**src/rtl/elevator_io_pkg.sv**
```systemverilog
// Shared front-panel I/O definitions: matrix geometry, key-code width, scan FSM states.
package elevator_io_pkg;

    localparam int unsigned N_COL    = 4;
    localparam int unsigned N_ROW    = 4;
    localparam int unsigned KEY_W    = 4;
    localparam int unsigned CALL_W   = N_COL * N_ROW;
    localparam int unsigned DB_CNT_W = 4;

    typedef enum logic [1:0] {
        ST_IDLE     = 2'd0,
        ST_DEBOUNCE = 2'd1,
        ST_PRESSED  = 2'd2,
        ST_RELEASE  = 2'd3
    } scan_state_t;

endpackage

```
**src/rtl/sync2.sv**
```systemverilog
// Generic two-flop synchronizer for asynchronous level inputs.
module sync2 #(
    parameter int unsigned W = 1
) (
    input  logic         clk,
    input  logic         resetn,
    input  logic [W-1:0] d,
    output logic [W-1:0] q
);

    logic [W-1:0] meta;

    // Two-stage capture; second stage is the only one safe to use downstream.
    always_ff @(posedge clk) begin
        if (!resetn) begin
            meta <= '0;
            q    <= '0;
        end else begin
            meta <= d;
            q    <= meta;
        end
    end

endmodule

```
**src/rtl/call_keypad_scanner.sv**
```systemverilog
// 4x4 call-button matrix scanner: column drive, debounce, key code and pending-call bitmap.
module call_keypad_scanner #(
    parameter int unsigned CLK_DIV  = 6000,
    parameter int unsigned N_COL    = elevator_io_pkg::N_COL,
    parameter int unsigned N_ROW    = elevator_io_pkg::N_ROW,
    parameter int unsigned DEBOUNCE = 3
) (
    input  logic                           clk,
    input  logic                           resetn,
    output logic [N_COL-1:0]               key_col,
    input  logic [N_ROW-1:0]               key_row,
    output logic [elevator_io_pkg::KEY_W-1:0] key_code,
    output logic                           key_valid,
    output logic                           key_held,
    output logic [N_COL*N_ROW-1:0]         call_req,
    input  logic [N_COL*N_ROW-1:0]         call_clr
);

    import elevator_io_pkg::*;

    localparam int unsigned PRESC_W = (CLK_DIV > 1) ? $clog2(CLK_DIV) : 1;
    localparam int unsigned COL_W   = (N_COL > 1) ? $clog2(N_COL) : 1;
    localparam int unsigned KEYS    = N_COL * N_ROW;
    localparam logic [DB_CNT_W-1:0] DB_N = DB_CNT_W'(DEBOUNCE);

    logic [PRESC_W-1:0]  presc_q;
    logic                scan_tick;
    logic [N_ROW-1:0]    row_sync;
    logic [COL_W-1:0]    col_idx_q;
    logic                last_col;
    logic                frame_end;
    logic [KEYS-1:0]     snap_q;
    logic [KEYS-1:0]     frame_c;
    logic [1:0]          n_down;
    logic [KEY_W-1:0]    frame_code;
    logic                single;
    logic                match;
    scan_state_t         state_q;
    scan_state_t         state_d;
    logic [KEY_W-1:0]    cand_q;
    logic [KEY_W-1:0]    cand_d;
    logic [DB_CNT_W-1:0] cnt_q;
    logic [DB_CNT_W-1:0] cnt_d;
    logic [DB_CNT_W-1:0] cnt_inc;
    logic                accept_c;
    logic                held_c;

    assign scan_tick = (presc_q == PRESC_W'(CLK_DIV - 1));
    assign last_col  = (col_idx_q == COL_W'(N_COL - 1));
    assign frame_end = scan_tick && last_col;
    assign match     = single && (frame_code == cand_q);
    assign cnt_inc   = cnt_q + DB_CNT_W'(1);

    // Column-step prescaler.
    always_ff @(posedge clk) begin
        if (!resetn) begin
            presc_q <= '0;
        end else if (scan_tick) begin
            presc_q <= '0;
        end else begin
            presc_q <= presc_q + PRESC_W'(1);
        end
    end

    sync2 #(.W(N_ROW)) u_row_sync (
        .clk    (clk),
        .resetn (resetn),
        .d      (key_row),
        .q      (row_sync)
    );

    // Advance the driven column on each scan tick, wrapping after the last one.
    always_ff @(posedge clk) begin
        if (!resetn) begin
            col_idx_q <= '0;
            key_col   <= N_COL'(1);
        end else if (scan_tick) begin
            if (last_col) begin
                col_idx_q <= '0;
                key_col   <= N_COL'(1);
            end else begin
                col_idx_q <= col_idx_q + COL_W'(1);
                key_col   <= key_col << 1;
            end
        end
    end

    // Store the rows seen for the driven column into the frame snapshot.
    always_ff @(posedge clk) begin
        if (!resetn) begin
            snap_q <= '0;
        end else begin
            for (int c = 0; c < N_COL; c++) begin
                if (scan_tick && (col_idx_q == COL_W'(c))) begin
                    snap_q[c*N_ROW +: N_ROW] <= row_sync;
                end
            end
        end
    end

    // Classify the completed frame; the last column comes straight from the synchronizer.
    always_comb begin
        frame_c = snap_q;
        frame_c[(N_COL-1)*N_ROW +: N_ROW] = row_sync;
        n_down     = 2'd0;
        frame_code = '0;
        for (int i = 0; i < KEYS; i++) begin
            if (frame_c[i]) begin
                if (n_down != 2'd2) begin
                    n_down = n_down + 2'd1;
                end
                frame_code = KEY_W'(i);
            end
        end
        single = (n_down == 2'd1);
    end

    // Scan FSM state register.
    always_ff @(posedge clk) begin
        if (!resetn) begin
            state_q <= ST_IDLE;
            cand_q  <= '0;
            cnt_q   <= '0;
        end else begin
            state_q <= state_d;
            cand_q  <= cand_d;
            cnt_q   <= cnt_d;
        end
    end

    // Scan FSM next state, evaluated only when a frame completes.
    always_comb begin
        state_d = state_q;
        cand_d  = cand_q;
        cnt_d   = cnt_q;
        if (frame_end) begin
            case (state_q)
                ST_IDLE: begin
                    if (single) begin
                        cand_d = frame_code;
                        if (DB_N == DB_CNT_W'(1)) begin
                            state_d = ST_PRESSED;
                            cnt_d   = '0;
                        end else begin
                            state_d = ST_DEBOUNCE;
                            cnt_d   = DB_CNT_W'(1);
                        end
                    end
                end
                ST_DEBOUNCE: begin
                    if (match) begin
                        if (cnt_inc == DB_N) begin
                            state_d = ST_PRESSED;
                            cnt_d   = '0;
                        end else begin
                            cnt_d = cnt_inc;
                        end
                    end else begin
                        state_d = ST_IDLE;
                        cnt_d   = '0;
                    end
                end
                ST_PRESSED: begin
                    if (!match) begin
                        if (DB_N == DB_CNT_W'(1)) begin
                            state_d = ST_IDLE;
                            cnt_d   = '0;
                        end else begin
                            state_d = ST_RELEASE;
                            cnt_d   = DB_CNT_W'(1);
                        end
                    end
                end
                ST_RELEASE: begin
                    if (match) begin
                        state_d = ST_PRESSED;
                        cnt_d   = '0;
                    end else if (cnt_inc == DB_N) begin
                        state_d = ST_IDLE;
                        cnt_d   = '0;
                    end else begin
                        cnt_d = cnt_inc;
                    end
                end
                default: begin
                    state_d = ST_IDLE;
                    cnt_d   = '0;
                end
            endcase
        end
    end

    // Scan FSM outputs: accept only on entry to PRESSED from the press side.
    always_comb begin
        accept_c = ((state_q == ST_IDLE) || (state_q == ST_DEBOUNCE)) && (state_d == ST_PRESSED);
        held_c   = (state_d == ST_PRESSED) || (state_d == ST_RELEASE);
    end

    // Registered key outputs and pending-call bitmap; a same-cycle accept beats a clear.
    always_ff @(posedge clk) begin
        if (!resetn) begin
            key_code  <= '0;
            key_valid <= 1'b0;
            key_held  <= 1'b0;
            call_req  <= '0;
        end else begin
            key_valid <= accept_c;
            key_held  <= held_c;
            if (accept_c) begin
                key_code <= cand_d;
            end
            for (int i = 0; i < KEYS; i++) begin
                if (accept_c && (cand_d == KEY_W'(i))) begin
                    call_req[i] <= 1'b1;
                end else if (call_clr[i]) begin
                    call_req[i] <= 1'b0;
                end
            end
        end
    end

endmodule

```
**config.mk**
```make
export PLATFORM = asap7
export DESIGN_NAME = call_keypad_scanner
export DESIGN_NICKNAME = d
export VERILOG_FILES = /design/src/rtl/elevator_io_pkg.sv /design/src/rtl/sync2.sv /design/src/rtl/call_keypad_scanner.sv
export SDC_FILE = /design/constraint.sdc
export NUM_CORES = 1
export LEC_CHECK = 0
export CORE_ASPECT_RATIO = 2
export CORE_MARGIN = 1
export CORE_UTILIZATION = 30
export CORNER = TC
export DETAILED_ROUTE_END_ITERATION = 8
export DONT_BUFFER_PORTS = 1
export GPL_ROUTABILITY_DRIVEN = 0
export GPL_TIMING_DRIVEN = 0
export SYNTH_ARGS = -nofsm -noshare
export SYNTH_HDL_FRONTEND = slang
export SYNTH_SLANG_ARGS = --single-unit
```
**constraint.sdc**
```tcl
# times in ps, capacitances in fF
create_clock -name clk -period 720 [get_ports clk]
set_input_delay 108 -clock clk [delete_from_list [all_inputs] [get_ports clk]]
set_output_delay 108 -clock clk [all_outputs]
set_load 2 [all_outputs]
```
After elaboration in Yosys (flattened, before gate mapping)
Cells that the tools add are included.
{"block": "totals", "ff_bits": 71, "latch_bits": 0, "mem_bits_rw": 0, "rom_bits": 0, "input_bits": 22, "output_inout_bits": 26, "elab_cells": 235, "memories": 0}
{"block": "op_classes", "add_sub_neg": 18, "n_mul": 0, "div": 0, "n_lt_le_gt_ge": 0, "n_eq_ne": 44, "shift": 0, "n_mux": 97, "bitwise_logic": 1, "reduce_logical": 45}
{"cell": "$mux 4", "count": 23}
{"cell": "$mux 2", "count": 38}
{"cell": "$mux 1", "count": 34}
{"cell": "$ne 2x2->1 const B", "count": 17}
{"cell": "$add 2x1->2 const B", "count": 16}
{"cell": "$eq 4x4->1 const B", "count": 8}
{"cell": "$reduce_bool 2->1", "count": 16}
{"cell": "$logic_and 1x1->1", "count": 22}
{"cell": "$eq 4x3->1 const B", "count": 4}
{"cell": "$pmux 4 s4", "count": 1}
{"cell": "$add 13x1->13 const B", "count": 1}
{"cell": "$eq 13x13->1 const B", "count": 1}
{"cell": "$eq 2x2->1 const B", "count": 6}
{"cell": "$eq 4x2->1 const B", "count": 3}
{"cell": "$pmux 2 s4", "count": 1}
{"cell": "$eq 2x1->1 const B", "count": 3}
{"cell": "$add 4x1->4 const B", "count": 1}
{"cell": "$eq 4x1->1 const B", "count": 1}
{"cell": "$eq 4x4->1", "count": 1}
{"cell": "$logic_not 2->1", "count": 2}
{"cell": "$logic_not 4->1", "count": 1}
{"cell": "$reduce_and 3->1", "count": 1}
{"cell": "$logic_or 1x1->1", "count": 2}
{"cell": "$reduce_or 2->1", "count": 1}
{"cell": "$not 1->1", "count": 1}

Longest topological paths before layout
Gate-level depths: netlist of run 1.
{"block": "depth", "depth_word": 55, "depth_mapped": 15, "depth_no_buf": 13}

Hierarchy
Synthesis of run 1 repeated with hierarchy kept, for this count alone.
{"block": "unflattened", "hier_cells": 479, "hier_area_um2": 55.973}
{"mod": "call_keypad_scanner", "instances": 1, "cells_each": 455, "area_per_inst_um2": 52.590, "seq_area_each_um2": 18.079}
{"mod": "sync2", "instances": 1, "cells_each": 24, "area_per_inst_um2": 3.383, "seq_area_each_um2": 2.333}

Least setup slack after synthesis of run 1
No wires, ideal clock.
{"block": "synth_timing", "path_type": "register to register", "from": "reg snap_q[2]", "to": "reg call_req[12]", "setup_time_ps": 20.3, "arrival_ps": 515.8, "required_time_ps": 699.7, "path_slack_ps": 183.9, "stages_incl_launch_ff": 15, "path_buffers": 1, "synth_period_minus_slack_ps": 536.1, "cell_sequence": "DFFHQNx1 -> AND3x2 -> BUFx6f -> AND4x1 -> NOR3x1 -> OA211x2 -> OA211x2 -> OR5x1 -> OA21x2 -> AO21x1 -> AOI211x1 -> OR2x2 -> OA21x2 -> AND3x1 -> AO32x2"}
{"block": "synth_via", "elab_chain_len": 49, "elab_cells_between_ends": 85, "cone_classes": "add/sub (13); eq/ne (17); mux (51); reduce/logical (4)"}
{"item": "start: declaration", "line_no": "call_keypad_scanner.sv:32", "rtl": "logic [KEYS-1:0] snap_q;"}
{"item": "start signal: indexed assignment", "line_no": "call_keypad_scanner.sv:95", "rtl": "snap_q[c*N_ROW +: N_ROW] <= row_sync;"}
{"item": "$mux 2", "line_no": "call_keypad_scanner.sv:108", "rtl": "if (frame_c[i]) begin"}
{"item": "$add 2x1->2 or $ne 2x2->1 (tied branches)", "line_no": "call_keypad_scanner.sv:110, call_keypad_scanner.sv:109"}
{"item": "$mux 2", "line_no": "call_keypad_scanner.sv:109", "rtl": "if (n_down != 2'd2) begin"}
{"item": "$mux 2", "line_no": "call_keypad_scanner.sv:108"}
{"item": "$add 2x1->2 or $ne 2x2->1 (tied branches)", "line_no": "call_keypad_scanner.sv:110, call_keypad_scanner.sv:109"}
{"item": "$mux 2", "line_no": "call_keypad_scanner.sv:109"}
{"item": "$mux 2", "line_no": "call_keypad_scanner.sv:108"}
{"item": "$add 2x1->2 or $ne 2x2->1 (tied branches)", "line_no": "call_keypad_scanner.sv:110, call_keypad_scanner.sv:109"}
{"item": "(+33 left out)"}
{"item": "$logic_and 1x1->1", "line_no": "call_keypad_scanner.sv:51", "rtl": "assign match = single && (frame_code == cand_q);"}
{"item": "$mux 2 (on tied branches)", "line_no": "call_keypad_scanner.sv:175, call_keypad_scanner.sv:151, call_keypad_scanner.sv:164"}
{"item": "$pmux 2 s4", "line_no": "call_keypad_scanner.sv:137", "rtl": "case (state_q)"}
{"item": "$mux 2", "line_no": "call_keypad_scanner.sv:136", "rtl": "if (frame_end) begin"}
{"item": "$eq 2x2->1", "line_no": "call_keypad_scanner.sv:195", "rtl": "accept_c = ((state_q == ST_IDLE) || (state_q == ST_DEBOUNCE)) && (state_d == ST_PRESSED);"}
{"item": "$logic_and 1x1->1", "line_no": "call_keypad_scanner.sv:195"}
{"item": "$logic_and 1x1->1 *", "line_no": "call_keypad_scanner.sv:213", "rtl": "if (accept_c && (cand_d == KEY_W'(i))) begin"}
{"item": "$mux 1 or $reduce_bool 2->1 (tied branches)"}
{"item": "end signal: assignment", "line_no": "call_keypad_scanner.sv:205", "rtl": "call_req <= '0;"}
{"item": "end signal: indexed assignment", "line_no": "call_keypad_scanner.sv:214", "rtl": "call_req[i] <= 1'b1;"}
{"item": "end signal: indexed assignment", "line_no": "call_keypad_scanner.sv:216", "rtl": "call_req[i] <= 1'b0;"}
{"item": "end: declaration", "line_no": "call_keypad_scanner.sv:15", "rtl": "output logic [N_COL*N_ROW-1:0] call_req,"}
Mark *: on every way between the ends. The rest lies on a longest branch, timed or not.
A chain may end at the register's enable or synchronous reset.

Final worst setup path of run 1
Same ends and word-level chain as after synthesis.

==> results of run 1 <==
## worst max-delay path by stage
stage,start,slack (ps),depth (start not counted),endpoint
2_1_floorplan,snap_q[2],184,14,call_req[12]
3_3_place_gp,snap_q[2],147,14,call_req[15]
3_5_place_dp,snap_q[2],140,14,call_req[15]
4_1_cts,snap_q[2],140,14,call_req[12]
5_1_grt,snap_q[2],123,14,call_req[12]
6_report,snap_q[2],140,14,call_req[12]
## state kept, by name, summed over array words and instances, names as in the netlist
signal / cells
key_valid: 1
cand_q: 4
call_req: 16
key_col: 4
cnt_q: 4
state_q: 1
u_row_sync.q: 4
col_idx_q: 2
presc_q: 13
u_row_sync.meta: 4
key_held: 1
key_code: 4
snap_q: 12
## routing by layer
layer,share of wire,vias to the layer above,global-route usage
M4,0.037,63,0.0122
M5,0.055,0,0.0277
M1,-,1716,-
M2,0.29,2296,0.0971
M6,0,0,0
M7,0,-,0
M3,0.62,154,0.158
## layout by cell type, fill, tap and decap left out, types with 2 or more instances in the layout
master / count
OAI21x1: 9
XOR2x2: 3
OR4x1: 8
BUFx4: 9
BUFx6f: 2
AO21x1: 33
AND3x1: 41
NAND3x1: 4
XNOR2x2: 6
OA21x2: 15
AOI211x1: 2
OR2x2: 11
NAND2x1: 36
NOR2x1: 21
BUFx2: 21
OA211x2: 23
AOI21x1: 5
NOR3x1: 4
OR5x1: 2
AND2x2: 41
INVx1: 79
AO32x1: 10
OR3x1: 20
AO32x2: 4
AND5x1: 4
AND4x1: 16
DFFHQNx1: 70
BUFx24: 2
## logic make-up after synthesis
kind of cell | count (synthesis)
xor gates and xnor gates | 9
AOI/OAI and AO/OA | 104
and+or+nand+nor | 211
buffers and inverters | 102
adders and majority gates | 1
DFF | 70
## cell type report
cell class	count	area, um2
Tap cell	144	4.20
Inverter	79	3.46
Clock inverter	2	0.175
Clock buffer	14	2.19
Buffer	23	1.84
Fill cell	941	126
Multi-Input combinational cell	325	32.8
Sequential cell	70	20.4
## report_power, final
group	internal [mW]	total [mW]	switching, mW
Sequential	0.115	0.116	0.000860
Clock	0.0610	0.104	0.0430
Combinational	0.00473	0.0117	0.00697
## metrics by stage
| step | cells | utilization | cell area, um2 |
|---|---|---|---|
| after floorplan | 497 | - | 58.5 |
| after global placement | 641 | 0.328 | 62.7 |
| after detailed placement | 641 | 0.328 | 62.7 |
| after CTS | 657 | 0.340 | 65.0 |
| after global routing | 657 | 0.340 | 65.0 |
| final | 657 | 0.340 | 65.0 |
## worst max-delay path: stages (launching register included)
cell and delay, ps:
DFFHQNx1 75, AND3x2 38, BUFx6f 22, AND4x1 35, NOR3x1 23, OA211x2 47
OA211x2 42, OR5x1 51, OA21x2 22, AO21x1 26, AOI211x1 49, OR2x2 39
OA21x2 29, AND3x1 36, AO32x2 32
==> results_dict.tcl, run 1 <==
set metrics [dict create \
    n_antenna_cell 0 \
    die_area_um2 258 \
    place_ws_ps 140 \
    place.port_buffers 0 \
    power_density_mw_per_mm2 3570 \
    drc_errors 0 \
    synth_cell_types 34 \
    grt_first_pass_wirelength_um 2020 \
    maxCapViolCount 0 \
    fin_nets 530 \
    synth_top_area_share 0.349 \
    holdWs_ps 44.4 \
    setup_violations 0 \
    ios 48 \
    reg2reg_to "call_req[12]" \
    hold_viol 0 \
    whs_path_depth 1 \
    drt_pass1_iterations 4 \
    yosysTopAreaCell "DFFHQNx1" \
    m3_length_um 794 \
    synth_adder_area_share 0.00224 \
    die_h_um 21.7 \
    synth_compound_area_frac 0.194 \
    synth_most_common_cell "INVx1" \
    drv_slew 0 \
    dp_hpwl_um 1050 \
    end_kind "flop" \
    min_to "u_row_sync.meta[3]" \
    clk_path_buf_depth 2 \
    r2r_start "snap_q[2]" \
    viasPerCell 6.44 \
    finalSetupTns_ps 0 \
    period_share 0.806 \
    postSynth.asyncResetShare 0 \
    cts_tree "built" \
    core_area_um2 191 \
    grt_max_degree 13 \
    arrival_ps 632 \
    syn_to_final_growth_pct 11.2 \
    grt_pass1_vias 4115 \
    rsz0062_at_grt "false" \
    start_util 0.306 \
    ys.flop_type "DFFHQNx1" \
    vias 4229 \
    synth_comb_area_leader "simple AND/OR/NAND/NOR gates" \
    cp_max_fo 10 \
    yosys-top-cells-count "79 x INVx1, 70 x DFFHQNx1, 41 x AND2x2, 41 x AND3x1, 36 x NAND2x1" \
    syn_inst 497 \
    grt.total_usage 0.0624 \
    cts_made_buffers 9 \
    cts-resized-gates 0 \
    hold_buffers 0 \
    synthTopCellsByArea "DFFHQNx1 35%, AND2x2 6.1%, AND3x1 6.1%" \
    wirelength_um 1290 \
    rr_worst_depth 14 \
    worstSetupPathType "reg2reg" \
    tightest_slew_ps 96.6 \
    min_path_type "in2reg" \
    period_needed_ps 580 \
    wl_per_cell_um 1.96 \
    wl_m4_um 48 \
    die_x_um 11.9 \
    leakage_nw 64.3 \
    fmax_ghz 1.72 \
    cts_root_buf "BUFx4" \
    syn_area_um2 58.5 \
    dr.first_iter.drc_count 59 \
    ys_seq_area_frac 0.349 \
    antenna_left 0 \
    cts.sinks 70 \
    relSlewSlack 0.698 \
    wl_m2_um 371 \
    synth_xor_xnor_area_share 0.0247 \
    cp.required_ps 771 \
    path_clk_slew_ps 24 \
    reg2reg_setup_slack_ps 140 \
    synth_nets 519 \
    ir_drop_uv 1050 \
    ys_ff_latch 70 \
    fin_worst_skew_ps 4.71 \
    status "finished clean" \
    yosys_warnings 1 \
    finalWorstSetupSlack_ps 140 \
    cp-start-kind "flop" \
    drive_above_1_share 0.287 \
    h-tree-depth 3 \
    overflow 0 \
    power_mw 0.232 \
    row_count 72 \
    yosys.area_share.simple 0.339 \
    avgSynthCellArea_um2 0.118 \
    postCtsSetupRepairBufs 0 \
    hp-start "key_row[3]" \
    insertion_delay_ps 64 \
]
Power figures use the tool's default switching activity.
==> run 2, diff against run 1 <==
==> constraint.sdc (replaced) <==
# times in ps, capacitances in fF
create_clock -name clk -period 530 [get_ports clk]
set_input_delay 79.5 -clock clk [delete_from_list [all_inputs] [get_ports clk]]
set_output_delay 79.5 -clock clk [all_outputs]
set_load 2 [all_outputs]
==> results_dict.tcl, run 2 (synthesis results as in run 1) <==
set metrics [dict create \
    status "finished with violations" \
    violations "negative setup slack" \
    whs_path_depth 1 \
    dr.first_iter.drc_count 37 \
    cts.sinks 70 \
    drc_errors 0 \
    die_x_um 11.9 \
    hold_viol 0 \
    tightest_slew_ps 104 \
    multiInputGateArea_um2 33.6 \
    relSlewSlack 0.674 \
    rsz0062_at_grt "true" \
    slowest_stage "DFFHQNx1" \
    cts_tree "built" \
    period_needed_ps 559 \
    regArea_um2 20.4 \
    insertion_delay_ps 64 \
    h-tree-depth 3 \
    antenna_left 0 \
    core_area_um2 191 \
    fmax_ghz 1.79 \
    fin_worst_skew_ps 5.07 \
    end_kind "flop" \
    reg2reg_to "call_req[13]" \
    period_share 1.06 \
    vias 4344 \
    cp_common_cell "BUFx3" \
    finalWorstSetupSlack_ps -29.4 \
    top_regs "call_req x16, presc_q x13, snap_q x12" \
    clk_path_buf_depth 2 \
    wirelength_um 1330 \
    power_density_mw_per_mm2 4140 \
    ios 48 \
    holdWs_ps 15.5 \
    grt_max_degree 13 \
    overflow 0 \
    instances_no_fill 683 \
    drt_pass1_iterations 4 \
    wl_per_cell_um 1.95 \
    grt_pass1_vias 4301 \
    largest_register "call_req" \
    path_clk_slew_ps 25 \
    arrival_ps 610 \
    fin_nets 556 \
    final_cell_mix "79 x INVx1, 70 x DFFHQNx1, 41 x AND2x2" \
    dp_hpwl_um 1060 \
    grt_first_pass_wirelength_um 2060 \
    worstSetupPathType "reg2reg" \
    row_count 72 \
    r2r_start "snap_q[1]" \
    crit_chain "BUFx6f -> AND3x4 -> BUFx6f -> BUFx3 -> AO21x1 -> AO32x1 -> AND3x1 -> OA211x2 -> BUFx3 -> NOR3x1 -> AOI221x1 -> OA211x2 -> AOI211x1 -> BUFx3 -> AND3x1 -> AO21x1 -> AND2x2 -> AO32x2" \
    cp-start-kind "flop" \
    rr_worst_depth 18 \
    fillers 944 \
    critical_path_buf_inv_count 5 \
    min_path_type "in2reg" \
    place.port_buffers 0 \
    cp_max_fo 5 \
    critical_path.max_stage_delay_ps 55 \
    setup_violations 26 \
    die_h_um 21.7 \
    largest_reg_flops 16 \
    cts_root_buf "BUFx4" \
    hp-start "key_row[3]" \
    cts_made_buffers 9 \
    cp.depth 18 \
    place_inst 641 \
    maxCapViolCount 0 \
    start_util 0.306 \
    crit_family "compound AO/OA/AOI/OAI gates" \
    die_area_um2 258 \
    leakage_nw 69.7 \
    n_antenna_cell 0 \
    drv_slew 0 \
    ir_drop_uv 1480 \
    min_to "u_row_sync.meta[3]" \
    grt.total_usage 0.0638 \
    viasPerCell 6.36 \
    cp.required_ps 581 \
    final_common_cell "INVx1" \
    syn_to_final_growth_pct 15.7 \
    hold_buffers 0 \
    drive_above_1_share 0.338 \
    reg2reg_setup_slack_ps -29 \
]
==> run 2: changes by cell type in the layout (fill, tap and decap cells not counted), moves of 2 or more <==
cell     change
NAND3x2      +2
NAND2x1      -2
NAND3x1      -2
NAND2x2      +2
AND5x1       -2
BUFx6f       +3
BUFx3       +23
AND5x2       +2
AND3x1       -2
BUFx24       -2
==> run 2: worst max path at each step <==
stage                   start      endpoint  slack, ps
global placement    snap_q[2]  call_req[13]        -42
CTS                 snap_q[1]  call_req[13]        -24
global route        snap_q[1]  call_req[13]        -45
finish              snap_q[1]  call_req[13]        -29
floorplan           snap_q[2]  call_req[12]         -6
detailed placement  snap_q[2]  call_req[13]        -48
==> run 2: per-stage QoR <==
stage                     instance area [um2]  setup slack, ps   util  total power [mW]  setup TNS (ps)
final                                    67.6            -29.4  0.354             0.280            -516
after global routing                     67.6            -44.8  0.354             0.287            -929
after CTS                                67.0            -24.0  0.351             0.280            -397
after detailed placement                 62.7            -47.8  0.328             0.180            -751
after global placement                   62.7            -41.6  0.328             0.180            -653
after floorplan                          58.5            -5.63      -             0.178           -24.2
==> run 2: power breakdown <==
| part | switching [mW] | internal [mW] | total, mW |
|---|---|---|---|
| Clock | 0.0586 | 0.0461 | 0.105 |
| Combinational | 0.0102 | 0.00710 | 0.0173 |
| Sequential | 0.00118 | 0.157 | 0.158 |
| Total | 0.0700 | 0.210 | 0.280 |
==> run 2: final cells by class <==
cell class,instances,share of cell area
multi-input cells,325,0.497
flip-flops and latches,70,0.302
clock buffers,12,0.0188
inverters,79,0.0511
well taps,144,0.0621
repair buffers,26,0.0362
plain buffers,23,0.0272
clock inverters,4,0.00539
==> run 2: per-layer routing <==
metal | share of wire | routed length [um] | global-route usage
M7 | 0 | 0 | 0
M6 | 0 | 0 | 0
M5 | 0.088 | 117 | 0.0393
M4 | 0.043 | 57 | 0.0132
M3 | 0.59 | 784 | 0.156
M2 | 0.28 | 375 | 0.0949
==> run 2: worst register-to-register path: cells and delay by family (launching register included) <==
kind	cells	stage delay, ps
AO/OA/AOI/OAI	8	264
flip-flops	1	55
AND/OR/NAND/NOR	5	116
buffers and inverters	5	114
==> run 2: what timing repair did <==
action,CTS,global route
setup buffers,21,5
resized for setup,8,2
endpoints found under the setup margin,25,27
pin swaps,26,12
==> run 3, diff against run 2 <==
--- a/config.mk
+++ b/config.mk
@@ -6,13 +6,13 @@
 export NUM_CORES = 1
 export LEC_CHECK = 0
 export CORE_ASPECT_RATIO = 2
-export CORE_MARGIN = 1
 export CORE_UTILIZATION = 30
 export CORNER = TC
 export DETAILED_ROUTE_END_ITERATION = 8
 export DONT_BUFFER_PORTS = 1
 export GPL_ROUTABILITY_DRIVEN = 0
 export GPL_TIMING_DRIVEN = 0
+export PLACE_DENSITY = 0.47
 export SYNTH_ARGS = -nofsm -noshare
 export SYNTH_HDL_FRONTEND = slang
 export SYNTH_SLANG_ARGS = --single-unit
==> results_dict.tcl, run 3 (synthesis results as in run 1) <==
set metrics [dict create \
    finalSetupTns_ps -243 \
    row_count 72 \
    reg2reg_to "key_code[2]" \
    cts.sinks 70 \
    die_h_um 21.7 \
    maxCapViolCount 0 \
    hp-start "key_row[3]" \
    grt_pass1_vias 4214 \
    tightest_slew_ps 99.8 \
    largest_register "call_req" \
    fmax_ghz 1.82 \
    dp_hpwl_um 1090 \
    r2r_start "snap_q[1]" \
    setup_violations 21 \
    drv_slew 0 \
    cts_tree "built" \
    final_common_cell "INVx1" \
    top_regs "call_req x16, presc_q x13, snap_q x12" \
    ios 48 \
    cts_made_buffers 9 \
    end_kind "flop" \
    place.port_buffers 0 \
    period_share 1.03 \
    rsz0062_at_grt "true" \
    min_to "u_row_sync.meta[3]" \
    fin_nets 555 \
    instances_no_fill 682 \
    worstSetupPathType "reg2reg" \
    hold_buffers 0 \
    holdWs_ps 13.1 \
    whs_path_depth 1 \
    syn_to_final_growth_pct 15.8 \
    grt_max_degree 14 \
    place_inst 641 \
    start_util 0.306 \
    hold_viol 0 \
    viasPerCell 6.33 \
    period_needed_ps 548 \
    rr_worst_depth 17 \
    overflow 0 \
    relSlewSlack 0.688 \
    vias 4315 \
    ir_drop_uv 1760 \
    grt_first_pass_wirelength_um 2130 \
    drive_above_1_share 0.325 \
    min_path_type "in2reg" \
    final_cell_mix "79 x INVx1, 70 x DFFHQNx1, 40 x AND2x2, 40 x AND3x1, 36 x NAND2x1" \
    cp.required_ps 592 \
    arrival_ps 610 \
    drt_pass1_iterations 3 \
    antenna_left 0 \
    violations "negative setup slack" \
    wirelength_um 1370 \
    power_density_mw_per_mm2 4450 \
    clk_path_buf_depth 2 \
    finalWorstSetupSlack_ps -18.0 \
    die_area_um2 258 \
    fillers 985 \
    drc_errors 0 \
    cp-start-kind "flop" \
    grt.total_usage 0.0667 \
    dr.first_iter.drc_count 73 \
    finalCoreUtilization 0.354 \
    core_area_um2 191 \
    wl_m2_um 432 \
    fin_worst_skew_ps 5.00 \
    cts_root_buf "BUFx4" \
    die_x_um 11.9 \
    wl_m4_um 52 \
    leakage_nw 70.2 \
    m3_length_um 811 \
    reg2reg_setup_slack_ps -18 \
    cp_max_fo 8 \
    n_antenna_cell 0 \
    status "finished with violations" \
    path_clk_slew_ps 26 \
    insertion_delay_ps 65 \
    wl_per_cell_um 2.00 \
    h-tree-depth 3 \
    largest_reg_flops 16 \
]
## run 3: cell types whose count changed in the layout (fill, tap and decap cells not counted), moves of 2 or more
cell and delta:
AND5x1 +2, BUFx2 -2, AND5x2 -2, BUFx4f +3, NAND2x2 -2, BUFx3 -3
NAND2x1 +2
## run 3: power breakdown
| group | switching (mW) | internal (mW) |
|---|---|---|
| clock | 0.0626 | 0.0650 |
| combinational | 0.00967 | 0.00643 |
| sequential | 0.00119 | 0.157 |
| total | 0.0734 | 0.228 |
## run 3: what timing repair did
action,in CTS,in global routing
pin swaps,21,3
setup buffers,21,4
endpoints found under the hold margin,0,0
gates cloned,0,0
setup endpoints to repair,26,24
gates resized for setup,5,2
## run 3: worst max-delay path by stage
stage / startpoint / end / slack (ps) / cells after the start
2_1_floorplan: snap_q[2] / call_req[12] / -6 / 14
3_3_place_gp: snap_q[2] / call_req[15] / -46 / 14
3_5_place_dp: snap_q[2] / call_req[12] / -49 / 14
4_1_cts: snap_q[1] / key_code[2] / -17 / 17
5_1_grt: snap_q[1] / key_code[2] / -32 / 16
6_report: snap_q[1] / key_code[2] / -18 / 17
## run 3: cell type report
cell class                 count  area [um2]  area share
multi-input combinational    325        33.1       0.489
sequential                    70        20.4       0.302
tap                          144        4.20      0.0620
inverter                      79        3.46      0.0511
timing repair buffer          25        2.42      0.0358
buffer                        23        1.84      0.0271
clock buffer                  12        1.68      0.0248
clock inverter                 4       0.598     0.00883
## run 3: metrics by stage
stage	total power [mW]	area, um2	worst slack [ps]
after detailed placement	0.181	62.7	-48.5
after global placement	0.181	62.7	-45.7
final	0.301	67.7	-18.0
after CTS	0.304	67.3	-16.8
after floorplan	0.178	58.5	-5.63
after global routing	0.309	67.7	-32.5
## run 3: metal layers
metal  global-route usage  share of wire
M2                  0.111           0.32
M3                  0.164           0.59
M4                 0.0132          0.038
M5                 0.0289          0.051
M6                      0              0
M7                      0              0
## run 3: critical path, cell delays in order (launching register included)
cell and delay (ps):
DFFHQNx1 56, BUFx6f 22, AND3x4 26, BUFx6f 20, BUFx4f 19, AO21x1 19
AO32x1 43, AND3x1 24, OA211x2 43, OR5x1 49, OA21x2 22, AOI21x1 15
AND5x1 44, AND2x4 28, AND5x2 52, BUFx3 26, NOR2x1 8, OA21x2 25
